<file path="config.mk">
export PLATFORM = ihp-sg13g2
export DESIGN_NAME = hdmi_rx_axis
export DESIGN_NICKNAME = d
export VERILOG_FILES = /design/src/rtl/hdmi_rx_axis.sv
export SDC_FILE = /design/constraint.sdc
export NUM_CORES = 1
export LEC_CHECK = 0
export BUFFER_PORTS_ARGS = -buffer_cell sg13g2_buf_2
export CORE_MARGIN = 35
export CORE_UTILIZATION = 45
export DETAILED_ROUTE_END_ITERATION = 8
export PLACE_DENSITY = 0.66
export SLEW_MARGIN = 10
export SYNTH_ARGS = -nofsm -noshare
export SYNTH_HDL_FRONTEND = slang
export SYNTH_SLANG_ARGS = --single-unit
</file>
<file path="constraint.sdc">
create_clock -name clk -period 1.15 [get_ports clk]
set_input_delay 0 -clock clk [delete_from_list [all_inputs] [get_ports clk]]
set_output_delay 0 -clock clk [all_outputs]
set_load 0.01 [all_outputs]
</file>
<file path="src/rtl/hdmi_rx_axis.sv">
// Pixel-bus receiver that repacks 24-bit RGB into a 32-bit AXI4-Stream video stream.
// Latency: one pixel of lookahead plus one clk via the FWFT FIFO; tready stalls hold the head word and overflow drops to frame end.
module hdmi_rx_axis #(
    parameter int FIFO_DEPTH = 16,
    parameter bit VS_POL     = 1'b1
) (
    input  logic        clk,
    input  logic        rstn,
    input  logic        pix_ce,
    input  logic        vsync,
    input  logic        de,
    input  logic [23:0] pix_data,
    output logic [31:0] m_axis_video_tdata,
    output logic        m_axis_video_tvalid,
    input  logic        m_axis_video_tready,
    output logic        m_axis_video_tuser,
    output logic        m_axis_video_tlast,
    output logic        overflow,
    input  logic        clr_ovf,
    output logic [11:0] line_len,
    output logic [11:0] frame_lines
);

    localparam int AW = $clog2(FIFO_DEPTH);
    localparam int CW = AW + 1;

    typedef enum logic [1:0] {WAIT_SOF, ACTIVE, DROP} state_t;

    state_t        state_q, state_d;
    logic          vs_prev_q, vs_prev_d;
    logic          hold_vld_q, hold_vld_d;
    logic [23:0]   hold_dat_q, hold_dat_d;
    logic          sof_pend_q, sof_pend_d;
    logic          overflow_q, overflow_d;
    logic [11:0]   pix_cnt_q, pix_cnt_d;
    logic [11:0]   line_cnt_q, line_cnt_d;
    logic [11:0]   line_len_q, line_len_d;
    logic [11:0]   frame_lines_q, frame_lines_d;
    logic [AW-1:0] wr_ptr_q, wr_ptr_d;
    logic [AW-1:0] rd_ptr_q, rd_ptr_d;
    logic [CW-1:0] cnt_q, cnt_d;

    logic [33:0]   fifo_mem [FIFO_DEPTH];
    logic [33:0]   rd_word;

    logic vs_act, vs_rise;
    logic fifo_vld, fifo_full, pop;
    logic push_req, push, push_last, ovf_evt;

    function automatic logic [11:0] sat_inc(input logic [11:0] v);
        return (v == 12'hFFF) ? v : v + 12'd1;
    endfunction

    function automatic logic [31:0] pack_rgb(input logic [23:0] p);
        return {2'b00, p[23:16], 2'b00, p[15:8], 2'b00, p[7:0], 2'b00};
    endfunction

    always_comb begin
        vs_act    = (vsync == VS_POL);
        vs_rise   = pix_ce && vs_act && !vs_prev_q;
        fifo_vld  = (cnt_q != '0);
        fifo_full = (cnt_q == CW'(FIFO_DEPTH));
        pop       = fifo_vld && m_axis_video_tready;

        // The held pixel goes out on every strobe; it closes the line when de drops or a frame starts.
        push_req  = pix_ce && (state_q == ACTIVE) && hold_vld_q;
        push_last = vs_rise || !de;
        ovf_evt   = push_req && fifo_full && !pop;
        push      = push_req && !ovf_evt;

        state_d       = state_q;
        vs_prev_d     = vs_prev_q;
        hold_vld_d    = hold_vld_q;
        hold_dat_d    = hold_dat_q;
        sof_pend_d    = sof_pend_q;
        pix_cnt_d     = pix_cnt_q;
        line_cnt_d    = line_cnt_q;
        line_len_d    = line_len_q;
        frame_lines_d = frame_lines_q;

        if (pix_ce) begin
            vs_prev_d = vs_act;
            if (ovf_evt) begin
                state_d   = DROP;
                pix_cnt_d = '0;
            end
            if (push) begin
                sof_pend_d = 1'b0;
                if (push_last) begin
                    line_len_d = sat_inc(pix_cnt_q);
                    pix_cnt_d  = '0;
                    line_cnt_d = sat_inc(line_cnt_q);
                end else begin
                    pix_cnt_d  = sat_inc(pix_cnt_q);
                end
            end
            // A frame only counts as complete if it was received without a drop.
            if (vs_rise) begin
                if (state_q == ACTIVE) begin
                    frame_lines_d = line_cnt_d;
                end
                state_d    = ACTIVE;
                sof_pend_d = 1'b1;
                line_cnt_d = '0;
                pix_cnt_d  = '0;
            end
            hold_vld_d = (state_d == ACTIVE) && de;
            if (de) begin
                hold_dat_d = pix_data;
            end
        end

        overflow_d = ovf_evt || (overflow_q && !clr_ovf);

        wr_ptr_d = wr_ptr_q + AW'(push);
        rd_ptr_d = rd_ptr_q + AW'(pop);
        cnt_d    = cnt_q + CW'(push) - CW'(pop);
    end

    always_ff @(posedge clk or negedge rstn) begin
        if (!rstn) begin
            state_q       <= WAIT_SOF;
            vs_prev_q     <= 1'b0;
            hold_vld_q    <= 1'b0;
            hold_dat_q    <= '0;
            sof_pend_q    <= 1'b0;
            overflow_q    <= 1'b0;
            pix_cnt_q     <= '0;
            line_cnt_q    <= '0;
            line_len_q    <= '0;
            frame_lines_q <= '0;
            wr_ptr_q      <= '0;
            rd_ptr_q      <= '0;
            cnt_q         <= '0;
        end else begin
            state_q       <= state_d;
            vs_prev_q     <= vs_prev_d;
            hold_vld_q    <= hold_vld_d;
            hold_dat_q    <= hold_dat_d;
            sof_pend_q    <= sof_pend_d;
            overflow_q    <= overflow_d;
            pix_cnt_q     <= pix_cnt_d;
            line_cnt_q    <= line_cnt_d;
            line_len_q    <= line_len_d;
            frame_lines_q <= frame_lines_d;
            wr_ptr_q      <= wr_ptr_d;
            rd_ptr_q      <= rd_ptr_d;
            cnt_q         <= cnt_d;
        end
    end

    always_ff @(posedge clk) begin
        if (push) begin
            fifo_mem[wr_ptr_q] <= {sof_pend_q, push_last, pack_rgb(hold_dat_q)};
        end
    end

    // Storage is not reset, so the outputs are masked to zero whenever the FIFO is empty.
    assign rd_word             = fifo_mem[rd_ptr_q];
    assign m_axis_video_tvalid = fifo_vld;
    assign m_axis_video_tdata  = fifo_vld ? rd_word[31:0] : '0;
    assign m_axis_video_tlast  = fifo_vld && rd_word[32];
    assign m_axis_video_tuser  = fifo_vld && rd_word[33];
    assign overflow            = overflow_q;
    assign line_len            = line_len_q;
    assign frame_lines         = frame_lines_q;

endmodule

</file>
Word-level counts from Yosys, hierarchy flattened
Memories as Yosys holds them, arrays and structs flattened.
Index checks and enable logic that the tools add are counted.
{"block": "word_totals", "ff_bits": 91, "latch_bits": 0, "mem_bits_rw": 416, "rom_bits": 0, "input_bits": 31, "elab_cells": 69, "n_memories": 1}
{"name": "fifo_mem", "depth": 16, "width": 26, "read_ports": 1, "rd_clocked_by_memory_dff": 0, "write_ports": 1, "line_no": "43", "text": "logic [33:0] fifo_mem [FIFO_DEPTH];"}
{"block": "op_classes", "addsub": 6, "mul": 0, "n_div": 0, "order_cmp": 0, "eq_ne": 5, "shift": 0, "muxes": 17, "bitwise_logic": 0, "n_reduce_logical": 27}
{"cell": "two-way mux 12 bit", "n": 9}
{"cell": "two-way mux 32 bit", "n": 1}
{"cell": "adder 12 x 1 -> 12 bit, second input constant", "n": 2}
{"cell": "== test 12 bit, second input constant", "n": 2}
{"cell": "logical AND 1 bit", "n": 12}
{"cell": "adder 4 x 1 -> 4 bit", "n": 2}
{"cell": "two-way mux 2 bit", "n": 3}
{"cell": "AND reduction 2 bit", "n": 3}
{"cell": "AND reduction 3 bit", "n": 2}
{"cell": "adder 5 x 1 -> 5 bit", "n": 1}
{"cell": "== test 5 bit, second input constant", "n": 1}
{"cell": "logical NOT 1 bit", "n": 5}
{"cell": "nonzero test 5 bit", "n": 1}
{"cell": "subtractor 5 x 1 -> 5 bit", "n": 1}
{"cell": "== test 2 x 1 -> 1 bit, second input constant", "n": 2}
{"cell": "two-way mux 1 bit", "n": 4}
{"cell": "nonzero test 3 bit", "n": 1}
{"cell": "logical OR 1 bit", "n": 2}
{"cell": "nonzero test 2 bit", "n": 1}

Longest topological paths before layout
Gate-level depths: netlist of the first run.
{"block": "depth", "depth_word": 10, "ltp_mapped": 10, "depth_no_buf": 5}

Worst setup path after synthesis of the first run
Ideal clock, no wire load.
{"block": "synth_timing", "path_type": "register -> register", "start": "register line_cnt_q[0]", "end": "register frame_lines_q[7] (netlist: frame_lines[7])", "setup_ns": 0.122, "arrival_time_ns": 1.111, "required_time_ns": 1.028, "setup_slack_ns": -0.083, "path_stages_with_launch": 9, "n_path_buf": 3, "period_less_slack_ns": 1.233, "path_cell_list": "dfrbpq_1 buf_16 and4_1 buf_8 and3_2 nand4_1 buf_4 mux2_1 mux2_1"}
{"block": "synth_via", "elab_chain_len": 4, "elab_cells_between_ends": 5, "classes_between": "add/sub: 1; eq/ne: 1; mux: 3"}
{"item": "start: declaration", "line_no": "36", "text": "logic [11:0] line_cnt_q, line_cnt_d;"}
{"item": "start signal: assignment", "line_no": "143", "text": "line_cnt_q <= line_cnt_d;"}
{"item": "adder 12 x 1 -> 12 bit / == test 12 bit (equally long branches)", "line_no": "51", "text": "return (v == 12'hFFF) ? v : v + 12'd1;"}
{"item": "two-way mux 12 bit *", "line_no": "51"}
{"item": "two-way mux 12 bit *", "line_no": "89", "text": "if (push_last) begin"}
{"item": "two-way mux 12 bit *", "line_no": "87", "text": "if (push) begin"}
{"item": "end signal: assignment", "line_no": "145", "text": "frame_lines_q <= frame_lines_d;"}
{"item": "end: declaration", "line_no": "38", "text": "logic [11:0] frame_lines_q, frame_lines_d;"}
Mark *: on every way between the ends. The rest lies on a longest branch, timed or not.
A chain may end at the register's enable or synchronous reset.

Worst setup path in the final report of the first run
{"block": "layout_timing", "start": "register rd_ptr_q[2]", "end": "output port m_axis_video_tdata[2]"}
{"block": "layout_via", "elab_chain_len": 2}
{"item": "start: declaration", "line_no": "40", "text": "logic [AW-1:0] rd_ptr_q, rd_ptr_d;"}
{"item": "start signal: assignment", "line_no": "147", "text": "rd_ptr_q <= rd_ptr_d;"}
{"item": "memory (16 x 26 bit)"}
{"item": "two-way mux 32 bit", "line_no": "161", "text": "assign m_axis_video_tdata = fifo_vld ? rd_word[31:0] : '0;"}
{"item": "end: declaration", "line_no": "13", "text": "output logic [31:0] m_axis_video_tdata,"}
No other way between the ends.

==> results of run 1 <==
## routing by layer
metal / routed length, um / vias to the layer above / global-route usage
Metal5: 13 / - / 0
Metal4: 1100 / 2 / 0
Metal3: 38100 / 208 / 0.121
Metal2: 44900 / 7101 / 0.170
Metal1: - / 7903 / -
## synthesized netlist by cell type, types with 6 or more instances
library cell / number
a21o_1: 9
a21oi_1: 50
and2_1: 15
and3_1: 6
buf_1: 86
buf_16: 12
buf_2: 37
buf_4: 20
buf_8: 59
dfrbpq_1: 507
inv_1: 20
mux2_1: 466
mux4_1: 104
nand2_1: 75
nand3_1: 15
nand4_1: 23
nor2_1: 28
nor2b_1: 35
nor3_1: 7
nor4_1: 8
nor4_2: 7
o21ai_1: 83
xnor2_1: 11
## final cells by class
class / instances / area (sq um) / area share
tie: 424 / 3080 / 0.0532
inverter: 20 / 109 / 0.00188
sequential: 507 / 24900 / 0.430
multi-input combinational: 978 / 16800 / 0.290
timing repair buffer: 535 / 9300 / 0.161
clock buffer: 82 / 3720 / 0.0643
## how the worst max path moves through the flow
| stage | start | end | slack (ns) | depth (start not counted) |
|---|---|---|---|---|
| 3_5_place_dp | state_q[1]$_DFFE_PN0P_ | fifo_mem[0][2]$_DFFE_PP_ | -0.18 | 7 |
| 6_report | rd_ptr_q[2]$_DFF_PN0_ | m_axis_video_tdata[2] | -0.29 | 7 |
| 4_1_cts | rd_ptr_q[2]$_DFF_PN0_ | m_axis_video_tdata[7] | -0.35 | 7 |
| 5_1_grt | rd_ptr_q[2]$_DFF_PN0_ | m_axis_video_tdata[15] | -0.40 | 8 |
| 2_1_floorplan | cnt_q[0]$_DFF_PN0_ | fifo_mem[1][10]$_DFFE_PP_ | -0.02 | 9 |
| 3_3_place_gp | state_q[1]$_DFFE_PN0P_ | fifo_mem[0][3]$_DFFE_PP_ | -0.18 | 7 |
## metrics by stage
step	utilization	area [sq um]	TNS, ns
floorplan	-	47500	-1.38
global placement	0.510	49600	-27.75
detailed placement	0.510	49600	-36.42
CTS	0.573	55700	-35.29
global route	0.594	57800	-104.43
finish	0.594	57800	-69.67
## cell usage in the layout, fill, tap and decap left out, types with 3 or more instances in the layout
master and n:
inv_1 20, o21ai_1 83, and3_1 5, or2_1 3, tiehi 416, nor4_2 14, dlygate4sd3_1 32, mux2_1 465
nand2_2 32, dfrbpq_1 499, nand4_1 23, mux4_1 104, buf_1 171, nand2_1 47, nor2b_1 21, a22oi_1 4
buf_8 97, nand2b_1 3, a21oi_1 25, nor2_2 13, buf_2 128, xor2_1 4, buf_16 164, and2_1 13
a21o_1 9, dfrbpq_2 8, tielo 8, nor3_2 9, xnor2_1 11, a21oi_2 28, buf_4 25, nand3_1 15
nor2_1 17, nor2b_2 14
## sequential cells by signal (all words and copies together) (netlist names), 2 cells and up
name,count
fifo_mem,416
hold_dat_q,24
frame_lines,12
line_cnt_q,12
line_len,12
pix_cnt_q,12
cnt_q,5
rd_ptr_q,4
wr_ptr_q,4
state_q,2
## cells by family (layout without fill, tap and decap cells)
logic type             after synthesis  after routing  share of synthesized area
AO/OA/AOI/OAI                      150            150                     0.0320
XOR/XNOR                            15             15                    0.00490
buffers and inverters              234            637                     0.0741
flip-flops                         507            507                      0.559
multiplexers                       571            571                      0.280
other                                2            424                   0.000326
AND/OR/NAND/NOR                    242            242                     0.0503
## power groups by stage
stage               clock [uW]  sequential (uW)  combinational (uW)
global placement             0            33900               16500
CTS                      15800            33900               17600
floorplan                    0            33100               12300
detailed placement           0            34000               16700
global route             16400            34400               20500
finish                   15600            33900               19200
## worst min-delay path: cells and delay by family
kind | cells | cell delay (ns)
AND/OR/NAND/NOR | 3 | 0.16
buffers and inverters | 2 | 0.18
XOR/XNOR | 1 | 0.06
AO/OA/AOI/OAI | 1 | 0.06
## what timing repair did
item | in CTS | in global routing
endpoints found under the hold margin | 36 | 0
endpoints found under the setup margin | 488 | 508
resized for setup | 163 | 208
setup buffers | 49 | 67
hold buffers | 32 | 0
pin swaps | 37 | 70
==> reports/metrics.yaml, run 1 <==
timing:
  final.period_utilization: 1.26
  hold_slack_ns: 0.177
  drv_fanout: 1
  period_minus_slack_ns: 1.44
  finalHoldViolCount: 0
  layout_setup_ws_ns: -0.294
  rsz0062_at_grt: "yes"
  skew_ns: 0.0113
  tightest_slew_ns: 0.384
  setup_viol: 501
  drv_slew: 0
  max_freq_mhz: 692
  slew_headroom: 0.847
critical_path:
  path_max_fanout: 6
  cp.required_ns: 1.15
  r2r_cells: 10
  cp_slowest_cell: "dfrbpq_2"
  cp-end-kind: "primary output"
  r2r-start: "cnt_q[3]$_DFF_PN0_"
  worstPathArrival_ns: 1.44
  regToRegSetupSlack_ns: -0.20
  critPathTopFamily: "buffers and inverters"
  cp_num_buf_inv: 3
  slowest_delay_ns: 0.23
  timing.rr.end: "hold_vld_q$_DFFE_PN0P_"
  path_cells: "buf_2, buf_8, mux4_1, nor2b_2, a21oi_2, o21ai_1, buf_2"
  startpoint_type: "flip-flop"
  cp_common_cell: "buf_2"
  critical_path_class: "flip-flop to primary output"
drt:
  drtPass1Iterations: 4
  initialDrtViolationCount: 566
  dr_total_vias: 15214
  drcViolationCount: 0
  drtAntennaViolNets: 0
  via_per_inst: 5.98
  wl_mm: 84.1
  routedWlPerCell_um: 33.0
pwr:
  p_seq_frac: 0.493
  p_sw_uw: 14200
  powerDensity_mw_per_mm2: 1190
  p_comb_frac: 0.280
  p_sw_frac: 0.207
  total_power_uw: 68800
  p_clk_frac: 0.227
  p_int_uw: 54500
  p_leak_uw: 3.02
  ir_drop_v: 0.0300
cells_and_area:
  drive_gt1_frac: 0.212
  final_cells: 2546
  finalNetCount: 2578
  n_fill_cell: 4502
  num_antenna_cells: 0
  area_growth_pct: 30.0
place:
  place_ws_ns: -0.179
  portBuffers: 82
  gp_congestion: 0.483
  hpwl_mm: 59.6
  dp_cells: 2341
run:
  max_cap_viol_count: 0
clock_network:
  cts_tree: "built"
  cts.sinks: 507
  path_clk_slew_ns: 0.03
  numCtsBuffers: 81
  clock_path_buffers: 3
  root_buffer: "buf_16"
  worstSkewPairLatency_ns: 0.33
  cts_max_level: 4
floorplanning:
  die_h_um: 384
  coreArea_sq_mm: 0.0973
  die_x_um: 384
  nWellTaps: 0
  die_area_sq_mm: 0.148
  start_util: 0.457
  io_pins: 91
  row_count: 82
synth:
  synth_warnings: 1
  avgSynthCellArea_sq_um: 25.8
  ys_seq_elements: 507
  ys_types: 39
  syn_inst: 1721
  ys_seq_area_frac: 0.559
  synth_area_sq_mm: 0.0445
  synth_ff_type: "dfrbpq_1"
  synth_area_leaders: "dfrbpq_1 (56%), mux2_1 (19%), mux4_1 (8.9%), buf_8 (3.1%), o21ai_1 (1.7%)"
  synth_top_cell_by_area: "dfrbpq_1"
  synth_top_area_frac: 0.559
global_routing:
  grt_pass1_wl_mm: 124
  grt_pass1_vias: 16662
  grt_max_degree: 17
  globalRouteOverflowTotal: 0
  antenna_found_initial: 0
  track_usage: 0.0716
run_status:
  outcome: "finished with violations"
  violations: "fanout limit, setup timing"
min_path:
  min_to: "cnt_q[4]$_DFF_PN0_"
  hold_class: "primary input to flip-flop"
  min_path_cells: 7
  min_from: "pix_ce"
(Power assumes the default switching activity.)
==> run 2, diff against run 1 <==
--- a/config.mk
+++ b/config.mk
@@ -5,11 +5,13 @@
 export SDC_FILE = /design/constraint.sdc
 export NUM_CORES = 1
 export LEC_CHECK = 0
+export ABC_AREA = 1
 export BUFFER_PORTS_ARGS = -buffer_cell sg13g2_buf_2
 export CORE_MARGIN = 35
 export CORE_UTILIZATION = 45
 export DETAILED_ROUTE_END_ITERATION = 8
 export PLACE_DENSITY = 0.66
+export RECOVER_POWER = 50
 export SLEW_MARGIN = 10
 export SYNTH_ARGS = -nofsm -noshare
 export SYNTH_HDL_FRONTEND = slang
==> reports/metrics.yaml, run 2 <==
floorplanning:
  row_count: 81  # -1.2%
  nWellTaps: 0  # unchanged
  io_pins: 91  # unchanged
  die_area_sq_mm: 0.146  # -1.3%
  die_x_um: 382  # -0.67%
  die_h_um: 382  # -0.67%
  start_util: 0.459  # +0.00158
  coreArea_sq_mm: 0.0954  # -2.0%
run:
  max_cap_viol_count: 0  # unchanged
timing:
  period_minus_slack_ns: 1.63  # +0.189 ns
  max_freq_mhz: 612  # -12%
  layout_setup_ws_ns: -0.483  # -0.189 ns
  rsz0062_at_grt: "yes"
  finalHoldViolCount: 0  # unchanged
  tightest_slew_ns: 0.328  # -0.0558 ns
  drv_fanout: 1  # unchanged
  slew_headroom: 0.869  # +0.0222
  setup_viol: 496  # -1.0%
  drv_slew: 0  # unchanged
  skew_ns: 0.00928  # -0.00203 ns
  final.period_utilization: 1.42  # +0.164
  fin_tns_setup_ns: -165.27  # -95.60 ns
clock_network:
  clock_path_buffers: 3  # unchanged
  root_buffer: "buf_16"
  cts_max_level: 4  # unchanged
  worstSkewPairLatency_ns: 0.34  # about the same
  cts_tree: "built"
  cts.sinks: 507  # unchanged
  numCtsBuffers: 81  # unchanged
  path_clk_slew_ns: 0.03  # about the same
drt:
  dr_total_vias: 22041  # +45%
  via_per_inst: 5.95  # -0.39%
  routedWlPerCell_um: 28.3  # -14%
  initialDrtViolationCount: 1293  # +130%
  drtAntennaViolNets: 0  # unchanged
  drtPass1Iterations: 5  # +1
  wl_mm: 105  # +25%
  wl_metal3_mm: 44.8  # +17%
  wl_metal4_mm: 4.58  # +320%
  metal2_length_mm: 55.6  # +24%
  drcViolationCount: 0  # unchanged
cells_and_area:
  largest_reg_flops: 416  # unchanged
  drive_gt1_frac: 0.228  # +0.0161
  layout_commonest_cell: "o21ai_1"
  num_antenna_cells: 0  # unchanged
  layout_common_cells: "o21ai_1 (636), dfrbpq_1 (503), tiehi (416), nand2_1 (341), a21oi_1 (231)"
  reg_top3: "fifo_mem (416), hold_dat_q (24)"
  post-route-util: 0.663  # +0.0684
  largest_register: "fifo_mem"
  final_cells: 3703  # +45%
  finalNetCount: 3735  # +45%
  area_growth_pct: 44.5
synth:
  synth_area_sq_mm: 0.0437  # -1.6%
  ys_types: 26  # -33%
  syn_inst: 2731  # +59%
  avgSynthCellArea_sq_um: 16.0  # -38%
  synth_warnings: 1  # unchanged
  ys_seq_area_frac: 0.568  # +0.00929
  yosysMostFrequentCell: "o21ai_1"
  synth_top_cell_by_area: "dfrbpq_1"
  synth_top_area_frac: 0.568  # +0.00929
  ys_top_cells_by_count: "o21ai_1 (636), dfrbpq_1 (507), nand2_1 (500)"
  synth_area_leaders: "dfrbpq_1 (57%), o21ai_1 (13%), nand2_1 (8.3%), a21oi_1 (5.7%), inv_1 (2.6%)"
  ys_seq_elements: 507  # unchanged
  synth_ff_type: "dfrbpq_1"
critical_path:
  timing.rr.end: "fifo_mem[4][14]$_DFFE_PP_"
  worstPathArrival_ns: 1.83  # +0.39 ns
  startpoint_type: "flip-flop"
  r2r-start: "state_q[1]$_DFFE_PN0P_"
  cp_slowest_cell: "dfrbpq_2"
  regToRegSetupSlack_ns: -0.48  # -0.28 ns
  slowest_delay_ns: 0.18  # -0.05 ns
  critical_path_class: "flip-flop to flip-flop"
  r2r_cells: 12  # +2
  path_max_fanout: 7  # +1
  cp.required_ns: 1.35  # +0.20 ns
  path_cells: "inv_2, nand4_1, a21oi_2, buf_2, nand2_2, nor2_2, buf_2, nand2_2, buf_8, buf_16, buf_16, o21ai_1"
  cp-end-kind: "flip-flop"
min_path:
  hold_class: "primary input to flip-flop"
  min_from: "de"
  min_to: "pix_cnt_q[1]$_DFFE_PN0P_"
  min_path_cells: 6  # -1
global_routing:
  grt_pass1_wl_mm: 152  # +22%
  grt_max_degree: 17  # unchanged
  grt_pass1_vias: 21658  # +30%
  globalRouteOverflowTotal: 0  # unchanged
  track_usage: 0.0861  # +0.0145
  antenna_found_initial: 0  # unchanged
run_status:
  outcome: "finished with violations"
  violations: "fanout limit, setup timing"
place:
  dp_cells: 3507  # +50%
  gp_congestion: 0.492  # +2.0%
  portBuffers: 82  # unchanged
  hpwl_mm: 71.4  # +20%
  place_ws_ns: -0.331  # -0.152 ns
pwr:
  p_clk_frac: 0.210  # -0.017
  p_seq_frac: 0.473  # -0.020
  p_leak_uw: 2.64  # -13%
  total_power_uw: 75000  # +9.1%
  p_sw_uw: 20200  # +42%
  p_int_uw: 54900  # +0.59%
  p_sw_frac: 0.269  # +0.0618
  ir_drop_v: 0.0597  # +99%
  powerDensity_mw_per_mm2: 1190  # -0.20%
  p_comb_frac: 0.317  # +0.037
[run 2: power by group through the flow]
stage          Clock (uW)  Combinational (uW)  Sequential, uW
5_1_grt             16500               25900           35900
6_report            15800               23800           35500
2_1_floorplan           0               11000           34500
3_5_place_dp            0               18700           35300
3_3_place_gp            0               18200           35100
4_1_cts             15800               20900           35200
[run 2: final cells by class]
class / count / area [sq um]
Fill cell: 4208 / 32200
Sequential cell: 507 / 24800
Multi-Input combinational cell: 1758 / 16400
Timing Repair Buffer: 719 / 14000
Clock buffer: 82 / 3720
Tie cell: 424 / 3080
Inverter: 213 / 1190
[run 2: critical path, delay by kind of cell, from the launching register on]
| kind | cells | cell delay, ns |
|---|---|---|
| DFF | 1 | 0.18 |
| AOI/OAI and AO/OA | 2 | 0.27 |
| buffers and inverters | 6 | 0.54 |
| and+or+nand+nor | 4 | 0.48 |
[run 2: what timing repair did]
item                                    4_1_cts  5_1_grt
endpoints found under the setup margin      497      502
gates resized for setup                     309      383
setup buffers                                59       43
pin swaps                                    71       94
hold buffers                                 30        0
hold endpoints to repair                     32        0
[run 2: how the worst max path moves through the flow]
stage / from / to / slack, ns / cells after the start
floorplan: pix_cnt_q[0]$_DFFE_PN0P_ / line_len[4]$_DFFE_PN0P_ / -0.28 / 13
global placement: state_q[1]$_DFFE_PN0P_ / fifo_mem[12][7]$_DFFE_PP_ / -0.29 / 10
detailed placement: hold_vld_q$_DFFE_PN0P_ / fifo_mem[12][24]$_DFFE_PP_ / -0.33 / 9
CTS: rd_ptr_q[2]$_DFF_PN0_ / m_axis_video_tdata[14] / -0.42 / 10
global route: rd_ptr_q[2]$_DFF_PN0_ / m_axis_video_tdata[25] / -0.56 / 11
finish: state_q[1]$_DFFE_PN0P_ / fifo_mem[4][14]$_DFFE_PP_ / -0.48 / 12
[run 2: per-stage QoR]
step           hold WS (ns)  cell area, sq um
3_3_place_gp          0.145             51800
3_5_place_dp          0.152             51800
5_1_grt            -0.00329             63200
2_1_floorplan        0.0810             48300
4_1_cts              0.0161             59700
6_report             0.0532             63200
[run 2: logic make-up (layout without fill, tap and decap cells)]
family	after synthesis	in the layout	synth area share
other	2	424	0.000332
flip-flops	507	507	0.568
buffers and inverters	464	1014	0.0776
AND/OR/NAND/NOR	745	745	0.135
XOR/XNOR	22	22	0.00730
AO/OA/AOI/OAI	991	991	0.212
[run 2: metal layers]
| metal | vias up | GRT usage | share of wire |
|---|---|---|---|
| Metal1 | 11016 | - | - |
| Metal2 | 10361 | 0.210 | 0.53 |
| Metal3 | 660 | 0.140 | 0.43 |
| Metal4 | 4 | 0.00161 | 0.044 |
| Metal5 | - | 0 | 0.00046 |
==> run 3, diff against run 2 <==
==> constraint.sdc (replaced) <==
create_clock -name clk -period 1.15 [get_ports clk]
set_input_delay 0.115 -clock clk [delete_from_list [all_inputs] [get_ports clk]]
set_output_delay 0.115 -clock clk [all_outputs]
set_load 0.01 [all_outputs]
==> reports/metrics.yaml, run 3 (synthesis gave the netlist of run 2 again) <==
run_status:
  outcome: "finished with violations"
  violations: "fanout limit, setup timing"
critical_path:
  regToRegSetupSlack_ns: -0.45  # +0.03 ns
  worstPathArrival_ns: 1.63  # -0.20 ns
  cp_num_buf_inv: 5  # -1
  path_cells: "inv_4, buf_16, buf_1, buf_2, a21oi_1, o21ai_1, nand3_1, nand3_1, and3_1, buf_2"
  r2r-start: "state_q[1]$_DFFE_PN0P_"
  startpoint_type: "flip-flop"
  critPathLaunch: "rd_ptr_q[2]$_DFF_PN0_"
  slowest_delay_ns: 0.20  # +0.02 ns
  critPathTopFamily: "buffers and inverters"
  path_max_fanout: 7  # unchanged
  cp_slowest_cell: "dfrbpq_2"
  cp.required_ns: 1.03  # -0.32 ns
  cp-end-kind: "primary output"
  critical_path_class: "flip-flop to primary output"
timing:
  skew_ns: 0.0114  # +0.00211 ns
  rsz0062_at_grt: "yes"
  final.period_utilization: 1.52  # +0.0953
  fin_tns_setup_ns: -142.99  # +22.28 ns
  layout_setup_ws_ns: -0.593  # -0.110 ns
  finalHoldViolCount: 0  # unchanged
  period_minus_slack_ns: 1.74  # +0.110 ns
  drv_slew: 0  # unchanged
  tightest_slew_ns: 0.376  # +0.0475 ns
  max_freq_mhz: 574  # -6.3%
  slew_headroom: 0.850  # -0.0189
  setup_viol: 500  # +0.81%
  drv_fanout: 1  # unchanged
pwr:
  powerDensity_mw_per_mm2: 1210  # +1.5%
  total_power_uw: 75900  # +1.2%
  ir_drop_v: 0.0241  # -60%
  p_leak_uw: 2.65  # +0.23%
floorplanning:
  coreArea_sq_mm: 0.0954  # unchanged
  die_h_um: 382  # unchanged
  row_count: 81  # unchanged
  start_util: 0.459  # unchanged
  die_area_sq_mm: 0.146  # unchanged
  io_pins: 91  # unchanged
  die_x_um: 382  # unchanged
  nWellTaps: 0  # unchanged
global_routing:
  busiest_layer: "Metal2"
  grt_max_degree: 17  # unchanged
  groute.layer.metal3.usage: 0.141  # +0.00168
  antenna_found_initial: 0  # unchanged
  grt_util_metal4: 0.00200  # +0.000395
  grt_pass1_vias: 21356  # -1.4%
  grt_pass1_wl_mm: 153  # +0.79%
  globalRouteOverflowTotal: 0  # unchanged
  track_usage: 0.0874  # +0.00129
  use_metal2: 0.213  # +0.00327
min_path:
  min_from: "pix_data[22]"
  hold_class: "primary input to flip-flop"
drt:
  drcViolationCount: 0  # unchanged
  initialDrtViolationCount: 1204  # -6.9%
  dr_total_vias: 21946  # -0.43%
  wl_mm: 105  # +0.39%
  via_per_inst: 5.91  # -0.67%
  drtPass1Iterations: 5  # unchanged
  drtAntennaViolNets: 0  # unchanged
  routedWlPerCell_um: 28.4  # +0.14%
clock_network:
  worstSkewPairLatency_ns: 0.32  # -0.02 ns
  root_buffer: "buf_16"
  clock_path_buffers: 3  # unchanged
  cts_max_level: 4  # unchanged
  cts_tree: "built"
  cts.sinks: 507  # unchanged
  numCtsBuffers: 81  # unchanged
  path_clk_slew_ns: 0.03  # about the same
place:
  hpwl_mm: 75.1  # +5.2%
  gp_congestion: 0.529  # +7.4%
  portBuffers: 82  # unchanged
cells_and_area:
  drive_gt1_frac: 0.219  # -0.00890
  post-route-util: 0.660  # -0.00245
  n_fill_cell: 4261  # +1.3%
  finalNetCount: 3744  # +0.24%
  reg_top3: "fifo_mem (416), hold_dat_q (24)"
  largest_reg_flops: 416  # unchanged
  layout_common_cells: "o21ai_1 (636), dfrbpq_1 (502), tiehi (416), nand2_1 (348), buf_1 (245)"
  largest_register: "fifo_mem"
  layout_commonest_cell: "o21ai_1"
  area_growth_pct: 44.0
  num_antenna_cells: 0  # unchanged
run:
  max_cap_viol_count: 0  # unchanged
run 3: changes by cell type in the layout (fill, tap and decap cells not counted), moves of 3 or more:
| cell | previous run | this run |
|---|---|---|
| and3_1 | 5 | 2 |
| nor2_2 | 16 | 13 |
| nand2_2 | 211 | 204 |
| a21oi_2 | 43 | 32 |
| and3_2 | 2 | 5 |
| a21oi_1 | 231 | 242 |
| buf_4 | 27 | 22 |
| nor2_1 | 45 | 48 |
| dlygate4sd3_1 | 30 | 25 |
| nand2_1 | 341 | 348 |
| buf_1 | 218 | 245 |
| buf_2 | 133 | 129 |
| buf_8 | 174 | 171 |
run 3: path summary, 6_finish.rpt:
kind | to | depth (start not counted)
worst max-delay path | m_axis_video_tuser | 10
worst min-delay path | hold_dat_q[22]$_DFFE_PN0P_ | 3
worst max register to register | fifo_mem[11][18]$_DFFE_PP_ | 12
worst min register to register | fifo_mem[8][15]$_DFFE_PP_ | 2
max in group asynchronous | hold_dat_q[11]$_DFFE_PN0P_ | 4
min in group asynchronous | hold_dat_q[4]$_DFFE_PN0P_ | 2
run 3: cell type report:
type	count	area (sq um)	share of cell area
sequential	507	24800	0.395
multi-input combinational	1758	16300	0.259
timing repair buffer	728	13800	0.220
clock buffer	82	3720	0.0591
tie	424	3080	0.0489
inverter	213	1190	0.0189
run 3: where the power goes:
group | switching (uW) | internal, uW
combinational | 12600 | 12200
sequential | 2570 | 32900
clock | 5290 | 10400
total | 20400 | 55500
run 3: per-stage QoR:
| stage | hold slack (ns) | setup WS [ns] | instance area [sq um] | instances |
|---|---|---|---|---|
| after global routing | 0.0303 | -0.691 | 63000 | 3712 |
| after detailed placement | 0.278 | -0.378 | 52300 | 3518 |
| final | 0.0635 | -0.593 | 63000 | 3712 |
| after global placement | 0.261 | -0.278 | 52200 | 3513 |
| after CTS | 0.00712 | -0.551 | 60200 | 3675 |
| after floorplan | 0.196 | -0.276 | 48700 | 3153 |
run 3: repair_timing:
action	CTS	global route
pin swaps	81	95
setup buffers	53	52
gates resized for setup	344	272
setup endpoints to repair	497	502
hold buffers	25	0
hold endpoints to repair	25	0
run 3: metal layers:
metal   wire [um]  share of wire  up-vias
Metal3      45700           0.43      735
Metal1          -              -    11011
Metal5          3       0.000028        -
Metal2      54500           0.52    10198
Metal4       5160          0.049        2
run 3: worst register-to-register path, delay by kind of cell (launching register included):
family	cells	stage delay [ns]
flip-flops	1	0.18
buffers and inverters	6	0.58
AO/OA/AOI/OAI	2	0.24
AND/OR/NAND/NOR	4	0.46
